**src/rtl/dmem_bus_arbiter_if.sv**
```systemverilog
// Bus bundle shared by the MEM stage (C), the UART engine (U) and the data memory,
// as seen around dmem_bus_arbiter.
interface dmem_bus_arbiter_if #(
    parameter int ADDR_W = 32,
    parameter int DATA_W = 32
);
    logic              c_read;
    logic              c_write;
    logic [ADDR_W-1:0] c_addr;
    logic [DATA_W-1:0] c_wdata;
    logic              c_stall;
    logic              u_req;
    logic              u_write;
    logic [ADDR_W-1:0] u_addr;
    logic [DATA_W-1:0] u_wdata;
    logic              u_gnt;
    logic              mem_read;
    logic              mem_write;
    logic [ADDR_W-1:0] mem_addr;
    logic [DATA_W-1:0] mem_wdata;
    logic [DATA_W-1:0] mem_rdata;
    logic [DATA_W-1:0] rdata;

    modport slave (
        input  c_read, c_write, c_addr, c_wdata,
        input  u_req, u_write, u_addr, u_wdata,
        input  mem_rdata,
        output c_stall, u_gnt,
        output mem_read, mem_write, mem_addr, mem_wdata,
        output rdata
    );

    modport master (
        output c_read, c_write, c_addr, c_wdata,
        output u_req, u_write, u_addr, u_wdata,
        output mem_rdata,
        input  c_stall, u_gnt,
        input  mem_read, mem_write, mem_addr, mem_wdata,
        input  rdata
    );
endinterface

```
**src/rtl/dmem_bus_arbiter.sv**
```systemverilog
// Two-owner arbiter for the data-memory bus: MEM stage (C) vs UART engine (U), with
// bounded U starvation and bounded U bursts. Define ARB_STATS_EN for the stall counter.
module dmem_bus_arbiter #(
    parameter int ADDR_W    = 32,
    parameter int DATA_W    = 32,
    parameter int MAX_WAIT  = 4,
    parameter int BURST_MAX = 8
) (
    input  logic              clk,
    input  logic              rst_n,
    dmem_bus_arbiter_if.slave bus,
    output logic [15:0]       stall_cnt
);
    localparam int WAIT_W  = $clog2(MAX_WAIT) + 1;
    localparam int BURST_W = $clog2(BURST_MAX) + 1;

    typedef enum logic {
        OWN_C = 1'b0,
        OWN_U = 1'b1
    } state_t;

    state_t             state;
    logic [WAIT_W-1:0]  wait_cnt;
    logic [BURST_W-1:0] burst_cnt;

    logic              c_act;
    logic              sel_read;
    logic              sel_write;
    logic [ADDR_W-1:0] sel_addr;
    logic [DATA_W-1:0] sel_wdata;
    logic              gnt;
    logic              c_stall_i;

    assign c_act = bus.c_read | bus.c_write;

    // Bus steering follows the registered owner with no added latency; reset silences both strobes.
    always_comb begin
        sel_read  = bus.c_read;
        sel_write = bus.c_write;
        sel_addr  = bus.c_addr;
        sel_wdata = bus.c_wdata;
        gnt       = 1'b0;
        c_stall_i = 1'b0;
        if (state == OWN_U) begin
            sel_read  = bus.u_req & ~bus.u_write;
            sel_write = bus.u_req & bus.u_write;
            sel_addr  = bus.u_addr;
            sel_wdata = bus.u_wdata;
            gnt       = bus.u_req;
            c_stall_i = c_act;
        end
        if (!rst_n) begin
            sel_read  = 1'b0;
            sel_write = 1'b0;
            gnt       = 1'b0;
            c_stall_i = 1'b0;
        end
    end

    assign bus.mem_read  = sel_read;
    assign bus.mem_write = sel_write;
    assign bus.mem_addr  = sel_addr;
    assign bus.mem_wdata = sel_wdata;
    assign bus.u_gnt     = gnt;
    assign bus.c_stall   = c_stall_i;
    assign bus.rdata     = bus.mem_rdata;

    always_ff @(posedge clk or negedge rst_n) begin
        if (!rst_n) begin
            state     <= OWN_C;
            wait_cnt  <= '0;
            burst_cnt <= '0;
        end else begin
            case (state)
                OWN_C: begin
                    if (bus.u_req) begin
                        if (!c_act || wait_cnt == WAIT_W'(MAX_WAIT - 1)) begin
                            state    <= OWN_U;
                            wait_cnt <= '0;
                        end else begin
                            wait_cnt <= wait_cnt + WAIT_W'(1);
                        end
                    end else begin
                        wait_cnt <= '0;
                    end
                end
                OWN_U: begin
                    // A dropped request costs one idle bus cycle before C gets the bus back.
                    if (bus.u_req) begin
                        if (burst_cnt == BURST_W'(BURST_MAX - 1)) begin
                            state     <= OWN_C;
                            burst_cnt <= '0;
                        end else begin
                            burst_cnt <= burst_cnt + BURST_W'(1);
                        end
                    end else begin
                        state     <= OWN_C;
                        burst_cnt <= '0;
                    end
                end
                default: begin
                    state     <= OWN_C;
                    wait_cnt  <= '0;
                    burst_cnt <= '0;
                end
            endcase
        end
    end

`ifdef ARB_STATS_EN
    always_ff @(posedge clk or negedge rst_n) begin
        if (!rst_n) begin
            stall_cnt <= 16'h0000;
        end else if (c_stall_i && stall_cnt != 16'hFFFF) begin
            stall_cnt <= stall_cnt + 16'd1;
        end
    end
`else
    assign stall_cnt = 16'h0000;
`endif

endmodule
```
**src/flat_wrapper.sv**
```systemverilog
// flat-port wrapper written by rule: the top's interface ports become plain ports
module dmem_bus_arbiter_flat 
#(
    parameter int ADDR_W    = 32,
    parameter int DATA_W    = 32,
    parameter int MAX_WAIT  = 4,
    parameter int BURST_MAX = 8
)
  (clk, rst_n, stall_cnt, bus_c_read, bus_c_write, bus_c_addr, bus_c_wdata, bus_u_req, bus_u_write, bus_u_addr, bus_u_wdata, bus_mem_rdata, bus_c_stall, bus_u_gnt, bus_mem_read, bus_mem_write, bus_mem_addr, bus_mem_wdata, bus_rdata);
  dmem_bus_arbiter_if #(.ADDR_W(ADDR_W), .DATA_W(DATA_W)) bus_i ();
  input  logic clk;
  input  logic rst_n;
  output logic [15:0] stall_cnt;
  input wire logic [$bits(bus_i.c_read)-1:0] bus_c_read;
  input wire logic [$bits(bus_i.c_write)-1:0] bus_c_write;
  input wire logic [$bits(bus_i.c_addr)-1:0] bus_c_addr;
  input wire logic [$bits(bus_i.c_wdata)-1:0] bus_c_wdata;
  input wire logic [$bits(bus_i.u_req)-1:0] bus_u_req;
  input wire logic [$bits(bus_i.u_write)-1:0] bus_u_write;
  input wire logic [$bits(bus_i.u_addr)-1:0] bus_u_addr;
  input wire logic [$bits(bus_i.u_wdata)-1:0] bus_u_wdata;
  input wire logic [$bits(bus_i.mem_rdata)-1:0] bus_mem_rdata;
  output wire logic [$bits(bus_i.c_stall)-1:0] bus_c_stall;
  output wire logic [$bits(bus_i.u_gnt)-1:0] bus_u_gnt;
  output wire logic [$bits(bus_i.mem_read)-1:0] bus_mem_read;
  output wire logic [$bits(bus_i.mem_write)-1:0] bus_mem_write;
  output wire logic [$bits(bus_i.mem_addr)-1:0] bus_mem_addr;
  output wire logic [$bits(bus_i.mem_wdata)-1:0] bus_mem_wdata;
  output wire logic [$bits(bus_i.rdata)-1:0] bus_rdata;
  assign bus_i.c_read = bus_c_read;
  assign bus_i.c_write = bus_c_write;
  assign bus_i.c_addr = bus_c_addr;
  assign bus_i.c_wdata = bus_c_wdata;
  assign bus_i.u_req = bus_u_req;
  assign bus_i.u_write = bus_u_write;
  assign bus_i.u_addr = bus_u_addr;
  assign bus_i.u_wdata = bus_u_wdata;
  assign bus_i.mem_rdata = bus_mem_rdata;
  assign bus_c_stall = bus_i.c_stall;
  assign bus_u_gnt = bus_i.u_gnt;
  assign bus_mem_read = bus_i.mem_read;
  assign bus_mem_write = bus_i.mem_write;
  assign bus_mem_addr = bus_i.mem_addr;
  assign bus_mem_wdata = bus_i.mem_wdata;
  assign bus_rdata = bus_i.rdata;
  dmem_bus_arbiter #(.ADDR_W(ADDR_W), .DATA_W(DATA_W), .MAX_WAIT(MAX_WAIT), .BURST_MAX(BURST_MAX)) u_core (.clk(clk), .rst_n(rst_n), .bus(bus_i), .stall_cnt(stall_cnt));
endmodule
```
**config.mk**
```make
export PLATFORM = asap7
export DESIGN_NAME = dmem_bus_arbiter_flat
export DESIGN_NICKNAME = d
export VERILOG_FILES = /design/src/rtl/dmem_bus_arbiter_if.sv /design/src/rtl/dmem_bus_arbiter.sv /design/src/flat_wrapper.sv
export SDC_FILE = /design/constraint.sdc
export NUM_CORES = 1
export LEC_CHECK = 0
export BUFFER_PORTS_ARGS = -buffer_cell BUFx4_ASAP7_75t_R
export CAP_MARGIN = 20
export CORE_ASPECT_RATIO = 2
export CORE_MARGIN = 1.2
export CORE_UTILIZATION = 32
export CORNER = TC
export DETAILED_ROUTE_END_ITERATION = 8
export PLACE_DENSITY = 0.87
export SYNTH_ARGS = -nofsm -noshare
export SYNTH_HDL_FRONTEND = slang
export SYNTH_SLANG_ARGS = --single-unit
```
**constraint.sdc**
```tcl
# times in ps, capacitances in fF
create_clock -name clk -period 200 [get_ports clk]
set_input_delay 0 -clock clk [delete_from_list [all_inputs] [get_ports clk]]
set_output_delay 0 -clock clk [all_outputs]
set_load 0.5 [all_outputs]
```
Yosys cells after proc, flatten, opt, wreduce, memory -nomap -nowiden. Cells that the tools add are included. Widths: inputs -> output; s select.

Bits in registers: 8. Input bits: 166. Output and inout bits: 116. Word-level logic and storage cells: 33.

Add/subtract/negate cells: 2. Equality and inequality tests: 2. Mux-type cells: 19. Bitwise gates (word level): 5. Reductions and logical operators: 2.

Operators by type and width (count): $mux 32 (2); $mux 1 (12); $mux 4 (2); $mux 3 (2); $add 4x1->4 const B (1); $eq 4x3->1 const B (1); $add 3x1->3 const B (1); $eq 3x2->1 const B (1); $and 1x1->1 (2); $not 1->1 (2); $pmux 1 s2 (1); $logic_not 1->1 (1); $logic_or 1x1->1 (1); $or 1x1->1 (1).

Longest topological paths before layout. Gate-level depths: netlist of run 1.

Word-level depth: 6. Mapped depth: 4. Gate-level depth less buffers: 3.

Least setup slack after synthesis of run 1. No wires, ideal clock.

Path kind: register to register. Start point: reg u_core.state. End point: reg u_core.wait_cnt[1]. Library setup time: 19.0 ps. Arrival: 165.5 ps. Required time: 181.0 ps. Path slack: 15.5 ps. Cell stages (with the launch flop): 5. Buffers on the path: 1. Period minus slack after synthesis: 184.5 ps. Path through: DFFASRHQNx1 -> INVx4 -> BUFx3 -> AO21x1 -> AO21x1.

RTL lines: start, declared (line dmem_bus_arbiter.sv:22) `state_t state;`; start signal, assigned (line dmem_bus_arbiter.sv:70) `state <= OWN_C;`; start signal, assigned (line dmem_bus_arbiter.sv:78) `state <= OWN_U;`; start signal, assigned (line dmem_bus_arbiter.sv:91) `state <= OWN_C;`; end signal, assigned (line dmem_bus_arbiter.sv:81) `wait_cnt <= wait_cnt + WAIT_W'(1);`; end, declared (line dmem_bus_arbiter.sv:23) `logic [WAIT_W-1:0] wait_cnt;`.

Final worst setup path of run 1.
Start point: reg u_core.state. End point: out bus_mem_wdata[15].

Word-level cells in the longest chain between the ends: 1.

Ends and longest elaborated chain: $mux 32 (line dmem_bus_arbiter.sv:44) `if (state == OWN_U) begin`; end, declared (line flat_wrapper.sv:28) `output wire logic [$bits(bus_i.mem_wdata)-1:0] bus_mem_wdata;`.

No other way between the ends.

==> results of run 1 <==
stage by stage:
step / instances / utilization / total power [W]
floorplan: 264 / - / 0.000193
global placement: 497 / 0.609 / 0.000326
detailed placement: 497 / 0.609 / 0.000329
CTS: 504 / 0.628 / 0.000381
global route: 504 / 0.630 / 0.000395
finish: 504 / 0.630 / 0.000380
cell families after synthesis:
| group | synth area share |
|---|---|
| flip-flops | 0.128 |
| other | 0.00369 |
| buffers and inverters | 0.248 |
| AND/OR/NAND/NOR | 0.290 |
| AO/OA/AOI/OAI | 0.331 |
registers in the layout (all words and copies together) (netlist names):
name	flops
u_core.wait_cnt	3
u_core.burst_cnt	4
u_core.state	1
critical path: stages (launching register included):
cell	delay, ps
DFFASRHQNx1	60
BUFx6f	29
BUFx12f	24
AND2x2	23
AO21x2	24
BUFx4	26
area by class of cell:
type,count,share of cell area
clock buffer,3,0.00683
multi-input combinational,160,0.329
sequential,8,0.0676
inverter,8,0.00911
tap,88,0.0572
tie,24,0.0234
timing repair buffer,213,0.507
routing by layer:
layer  part of all wire  vias up  wire length, um  global-route usage
M6               0.0031        0                3             0.00388
M2                 0.26     1265              257               0.154
M5                 0.16       10              154              0.0760
M4                 0.13      182              131              0.0409
M3                 0.44      266              425               0.180
M1                    -     1074                -                   -
M7                    0        -                0                   0
report_power, final:
part	internal [W]	total, W	switching, W
Clock	0.0000268	0.0000418	0.0000150
Combinational	0.000208	0.000290	0.0000823
Sequential	0.0000410	0.0000480	0.00000699
Total	0.000276	0.000380	0.000104
path summary, 6_finish.rpt:
check                                   start  cells past startpoint                 end
max in group asynchronous               rst_n                      4  u_core.wait_cnt[1]
min in group asynchronous               rst_n                      4        u_core.state
min reg2reg                u_core.wait_cnt[2]                      1  u_core.wait_cnt[2]
min                         bus_mem_rdata[22]                      0       bus_rdata[22]
max                              u_core.state                      5   bus_mem_wdata[15]
max reg2reg                      u_core.state                      5        u_core.state
cell usage in the layout (no fill, tap or decap), types with 2 or more instances in the layout:
cell,Yosys,final
OAI21x1,2,2
AO21x2,30,30
TIELOx1,1,16
BUFx6f,3,3
AO21x1,42,42
INVx1,7,7
AND4x1,2,2
DFFASRHQNx1,8,8
AND3x1,7,7
AND2x2,66,65
TIEHIx1,1,8
BUFx2,57,4
BUFx12f,3,6
OA21x2,5,5
BUFx4,0,203
repair_timing:
| item | in CTS | in global routing |
|---|---|---|
| resized for setup | 9 | 3 |
| gates cloned | 0 | 0 |
| hold endpoints to repair | 9 | 0 |
| hold buffers | 4 | 0 |
| endpoints found under the setup margin | 68 | 68 |
==> impl_metrics.yaml, run 1 <==
placed_design:
  hpwlAfterDp_um: 870
  routabilityCongestion: 0.583
  placed_cell_area_um2: 43.4
  port_buffers: 201
  place_ws_ps: 12.9
sta:
  tns_ps: -2075
  worst_hold_slack_ps: 0.0105
  timing_worst_slew_pin_value_ps: 54.0
  rsz0062_at_grt: "true"
  hold_viol: 0
  fmaxAchievable_mhz: 4250
  maxSlewHeadroom: 0.831
  period_minus_slack_ps: 235
  report.final.slew_viol_count: 0
  fin_skew_ps: 1.11
  setup_viol: 68
  finalCritPeriodShare: 1.18
  fin_ws_ps: -35.4
worst_setup_path:
  critPathLaunchType: "register"
  cp.required_ps: 200
  r2r_setup_slack_ps: 18
  cp.arrival_ps: 235
  worstSetupPathType: "register to output port"
  crit_fanout: 25
  worst_setup_path_end_kind: "output port"
detailed_routing:
  first_pass_iters: 3
  first_iter_violations: 41
  antenna_left: 0
  vias: 2797
  wl_um: 971
  drc: 0
  wl_per_cell_um: 1.93
  vias_per_cell: 5.55
global_route:
  grt_overflow: 0
  grt_max_degree: 26
  grt_pass1_wl_mm: 1.44
  first_global_vias: 2888
  track_usage: 0.0920
power_and_ir_drop:
  p_leak_nw: 43.4
  power_density_nw_per_um2: 8470
  vdd.ir_drop.worst_mv: 1.34
run_status:
  violations: "negative setup slack"
  outcome: "finished, violations left"
floorplanning:
  die_x_um: 8.48
  initial_utilization: 0.333
  die_area_um2: 124
  core_um2: 71.2
  rows: 44
  pin_count: 282
  die_h_um: 14.6
clock_network:
  numCtsBuffers: 3
  cts.clk_slew.worst_paths_ps: 12
  cts_setup_buffers: 0
  cts_sinks: 8
  cts_tree: "built"
  clk_path_buf_depth: 2
  root_buffer: "BUFx4"
  worstSkewPairLatency_ps: 46
  htree_levels: 1
synth:
  synth_top_area_frac: 0.244
  synth_top_cell_by_area: "AND2x2"
  ys.flop_type: "DFFASRHQNx1"
  yosysMostFrequentCell: "AND2x2"
  synth_cells: 242
  syn_area_per_cell_um2: 0.0978
  synthTopCellsByArea: "AND2x2 (24%), BUFx2 (18%), AO21x1 (16%)"
  postSynth.asyncResetShare: 1.00
  synth_common_cells: "AND2x2 (66), BUFx2 (57), AO21x1 (42)"
  syn-cell-area_um2: 23.7
  yosys_warnings: 1
  yosysSeqAreaShare: 0.128
  synth_cell_types: 22
  yosys_register_bits: 8
hold_path:
  min-delay-path-class: "input port to output port"
final_layout:
  nFillCells: 394
  drive_gt1_frac: 0.769
  nets: 584
  antennaDiodeCount: 0
  fin_area_um2: 44.8
  seqCellArea_um2: 3.03
  syn_to_final_growth_pct: 89.3
  multi_input_area_um2: 14.8
job:
  maxCapViolations: 0
Power figures use the tool's default switching activity.
==> run 2, diff against run 1 <==
ABC_AREA = 1   (was not set)
CORE_MARGIN = not set   (was 1.2)
PLACE_DENSITY = 0.86   (was 0.87)
SLEW_MARGIN = 30   (was not set)
==> run 2 against run 1 <==
Net effect:
- the run still ends with negative setup slack unresolved
- hold slack about the same
- worst setup slack worse by 2.7 ps
- utilization grew 2.7 points
- count of clock-buffer cells in the layout did not move
- fmax decreased by 1.1%
- synthesized cell count up 2.1%
- sequential share of layout area decreased by 0.48 points
- global-route usage is 0.68 points higher
- critical endpoint is now bus_mem_read
- highest routed layer unchanged
==> impl_metrics.yaml, run 2 <==
run_status:
  outcome: "finished, violations left"
  violations: "negative setup slack"
final_layout:
  antennaDiodeCount: 0
  layout_commonest_cell: "BUFx4"
  largest_reg_flops: 4
  syn_to_final_growth_pct: 101
  reg_top3: "u_core.burst_cnt: 4 flops, u_core.wait_cnt: 3 flops, u_core.state: 1 flops"
  final_core_util: 0.657
  multi_input_area_um2: 14.8
  regMostFlops: "u_core.burst_cnt"
  nFillCells: 385
  layout.cells.most_common_list: "BUFx4 (146), AND2x2 (66), AO21x1 (64)"
  nets: 609
  seqCellArea_um2: 3.03
  drive_gt1_frac: 0.701
detailed_routing:
  wl_per_cell_um: 1.85
  vias_per_cell: 5.42
  m4_length_um: 164
  vias: 2878
  routedLengthm2_um: 367
  wl_um: 982
  first_iter_violations: 6
  drc: 0
  first_pass_iters: 2
  antenna_left: 0
  wl_m3_um: 389
clock_network:
  cts_sinks: 8
  worstSkewPairLatency_ps: 46
  cts_tree: "built"
  cts.clk_slew.worst_paths_ps: 13
  numCtsBuffers: 3
  clk_path_buf_depth: 2
  root_buffer: "BUFx4"
  htree_levels: 1
global_route:
  grt_pass1_wl_mm: 1.46
  track_usage: 0.0989
  grt_max_degree: 27
  first_global_vias: 2810
  grt_overflow: 0
synth:
  yosys_register_bits: 8
  synthTopCellsByArea: "AND2x2 (24%), AO21x1 (23%), BUFx2 (15%)"
  synth_top_cell_by_area: "AND2x2"
  synth_fa_ha_area_frac: 0
  synth_cells: 247
  synthSimpleGateAreaFrac: 0.311
  syn_area_per_cell_um2: 0.0972
  syn-cell-area_um2: 24.0
  synth_cell_types: 20
  ys.flop_type: "DFFASRHQNx1"
  yosysSeqAreaShare: 0.126
  yosys_warnings: 1
  synth_common_cells: "AND2x2 (67), AO21x1 (64), BUFx2 (48)"
  yosysMostFrequentCell: "AND2x2"
  synth_top_area_frac: 0.244
  synth_comb_area_leader: "simple AND/OR/NAND/NOR gates"
  postSynth.asyncResetShare: 1.00
  synth_compound_area_frac: 0.304
  synthXorXnorAreaFrac: 0
floorplanning:
  die_h_um: 14.3
  core_um2: 73.5
  die_area_um2: 116
  rows: 45
  initial_utilization: 0.327
  die_x_um: 8.13
  pin_count: 282
sta:
  period_minus_slack_ps: 238
  maxSlewHeadroom: 0.870
  hold_viol: 0
  fin_skew_ps: 1.64
  timing_worst_slew_pin_value_ps: 41.7
  fmaxAchievable_mhz: 4200
  rsz0062_at_grt: "true"
  report.final.slew_viol_count: 0
  setup_viol: 72
  fin_ws_ps: -38.1
  finalCritPeriodShare: 1.19
power_and_ir_drop:
  vdd.ir_drop.worst_mv: 4.61
  power_density_nw_per_um2: 18500
  p_leak_nw: 47.8
hold_path:
  min_path_cells: 0
  hold_start: "bus_mem_rdata[10]"
  hold_end: "bus_rdata[10]"
  min-delay-path-class: "input port to output port"
worst_setup_path:
  r2r-start: "u_core.state"
  cp.arrival_ps: 238
  critPathLaunchType: "register"
  rr_worst_depth: 8
  r2r-end: "u_core.burst_cnt[1]"
  cp.required_ps: 200
  worst_setup_path_end_kind: "output port"
  r2r_setup_slack_ps: -31
  worstSetupPathType: "register to output port"
  crit_fanout: 6
placed_design:
  port_buffers: 201
  place_ws_ps: 4.57
  hpwlAfterDp_um: 771
  routabilityCongestion: 0.583
job:
  maxCapViolations: 0
## run 2: cell types whose count changed after synthesis, moves of 5 or more
| cell | before | now |
|---|---|---|
| BUFx2 | 57 | 48 |
| NAND2x1 | 0 | 8 |
| AO21x1 | 42 | 64 |
| AND3x1 | 7 | 0 |
| AO21x2 | 30 | 0 |
| BUFx3 | 1 | 6 |
## run 2: through the flow
step,TNS [ps],area [um^2],instances,hold slack (ps),total power (W)
after floorplan,0,25.0,269,-21.2,0.000471
after global placement,0,43.4,504,0.0104,0.000701
after detailed placement,0,43.4,504,0.0104,0.000705
after CTS,-2189,47.9,530,0.0104,0.000882
after global routing,-2700,48.3,531,0.0115,0.000926
final,-2288,48.3,531,0.0105,0.000892
## run 2: worst max-delay path, stage by stage, from the launching register on
cell         delay, ps
DFFASRHQNx1         59
BUFx3               26
BUFx6f              21
BUFx6f              18
INVx5                8
OR3x1               30
OAI21x1             10
BUFx4f              18
## run 2: worst max-delay path by stage
stage,startpoint,to,slack (ps),cells after the start
floorplan,u_core.state,u_core.state,28,5
global placement,u_core.state,bus_mem_addr[11],6,5
detailed placement,u_core.state,bus_mem_addr[11],5,5
CTS,u_core.state,bus_mem_read,-39,7
global route,u_core.state,bus_mem_read,-44,7
finish,u_core.state,bus_mem_read,-38,7
## run 2: area by class of cell
class,instances,area share
inverters,11,0.0121
flip-flops and latches,8,0.0628
multi-input cells,163,0.307
clock buffers,3,0.00634
repair inverters,3,0.00604
tie cells,24,0.0217
repair buffers,229,0.529
well taps,90,0.0544
## run 2: what timing repair did
item	4_1_cts	5_1_grt
gates cloned	8	0
endpoints found under the hold margin	11	0
setup endpoints to repair	68	74
pin swaps	38	41
setup buffers	9	1
resized for setup	86	8
hold buffers	6	0
## run 2: cells by family after synthesis
logic type	count (synthesis)
flip-flops	8
AO/OA/AOI/OAI	79
buffers and inverters	74
AND/OR/NAND/NOR	84
other	2
## run 2: routing by layer
metal | share of wire | track usage | vias up
M1 | - | - | 1111
M2 | 0.37 | 0.215 | 1368
M3 | 0.40 | 0.173 | 281
M4 | 0.17 | 0.0629 | 92
M5 | 0.057 | 0.0318 | 26
M6 | 0.0051 | 0.00918 | 0
M7 | 0 | 0 | -
## run 2: power breakdown
group	switching (W)	total [W]	leakage [nW]	internal, W
combinational	0.000270	0.000771	46.2	0.000501
sequential	0.0000132	0.0000781	1.29	0.0000649
clock	0.0000161	0.0000429	0.358	0.0000268
total	0.000299	0.000892	47.8	0.000592
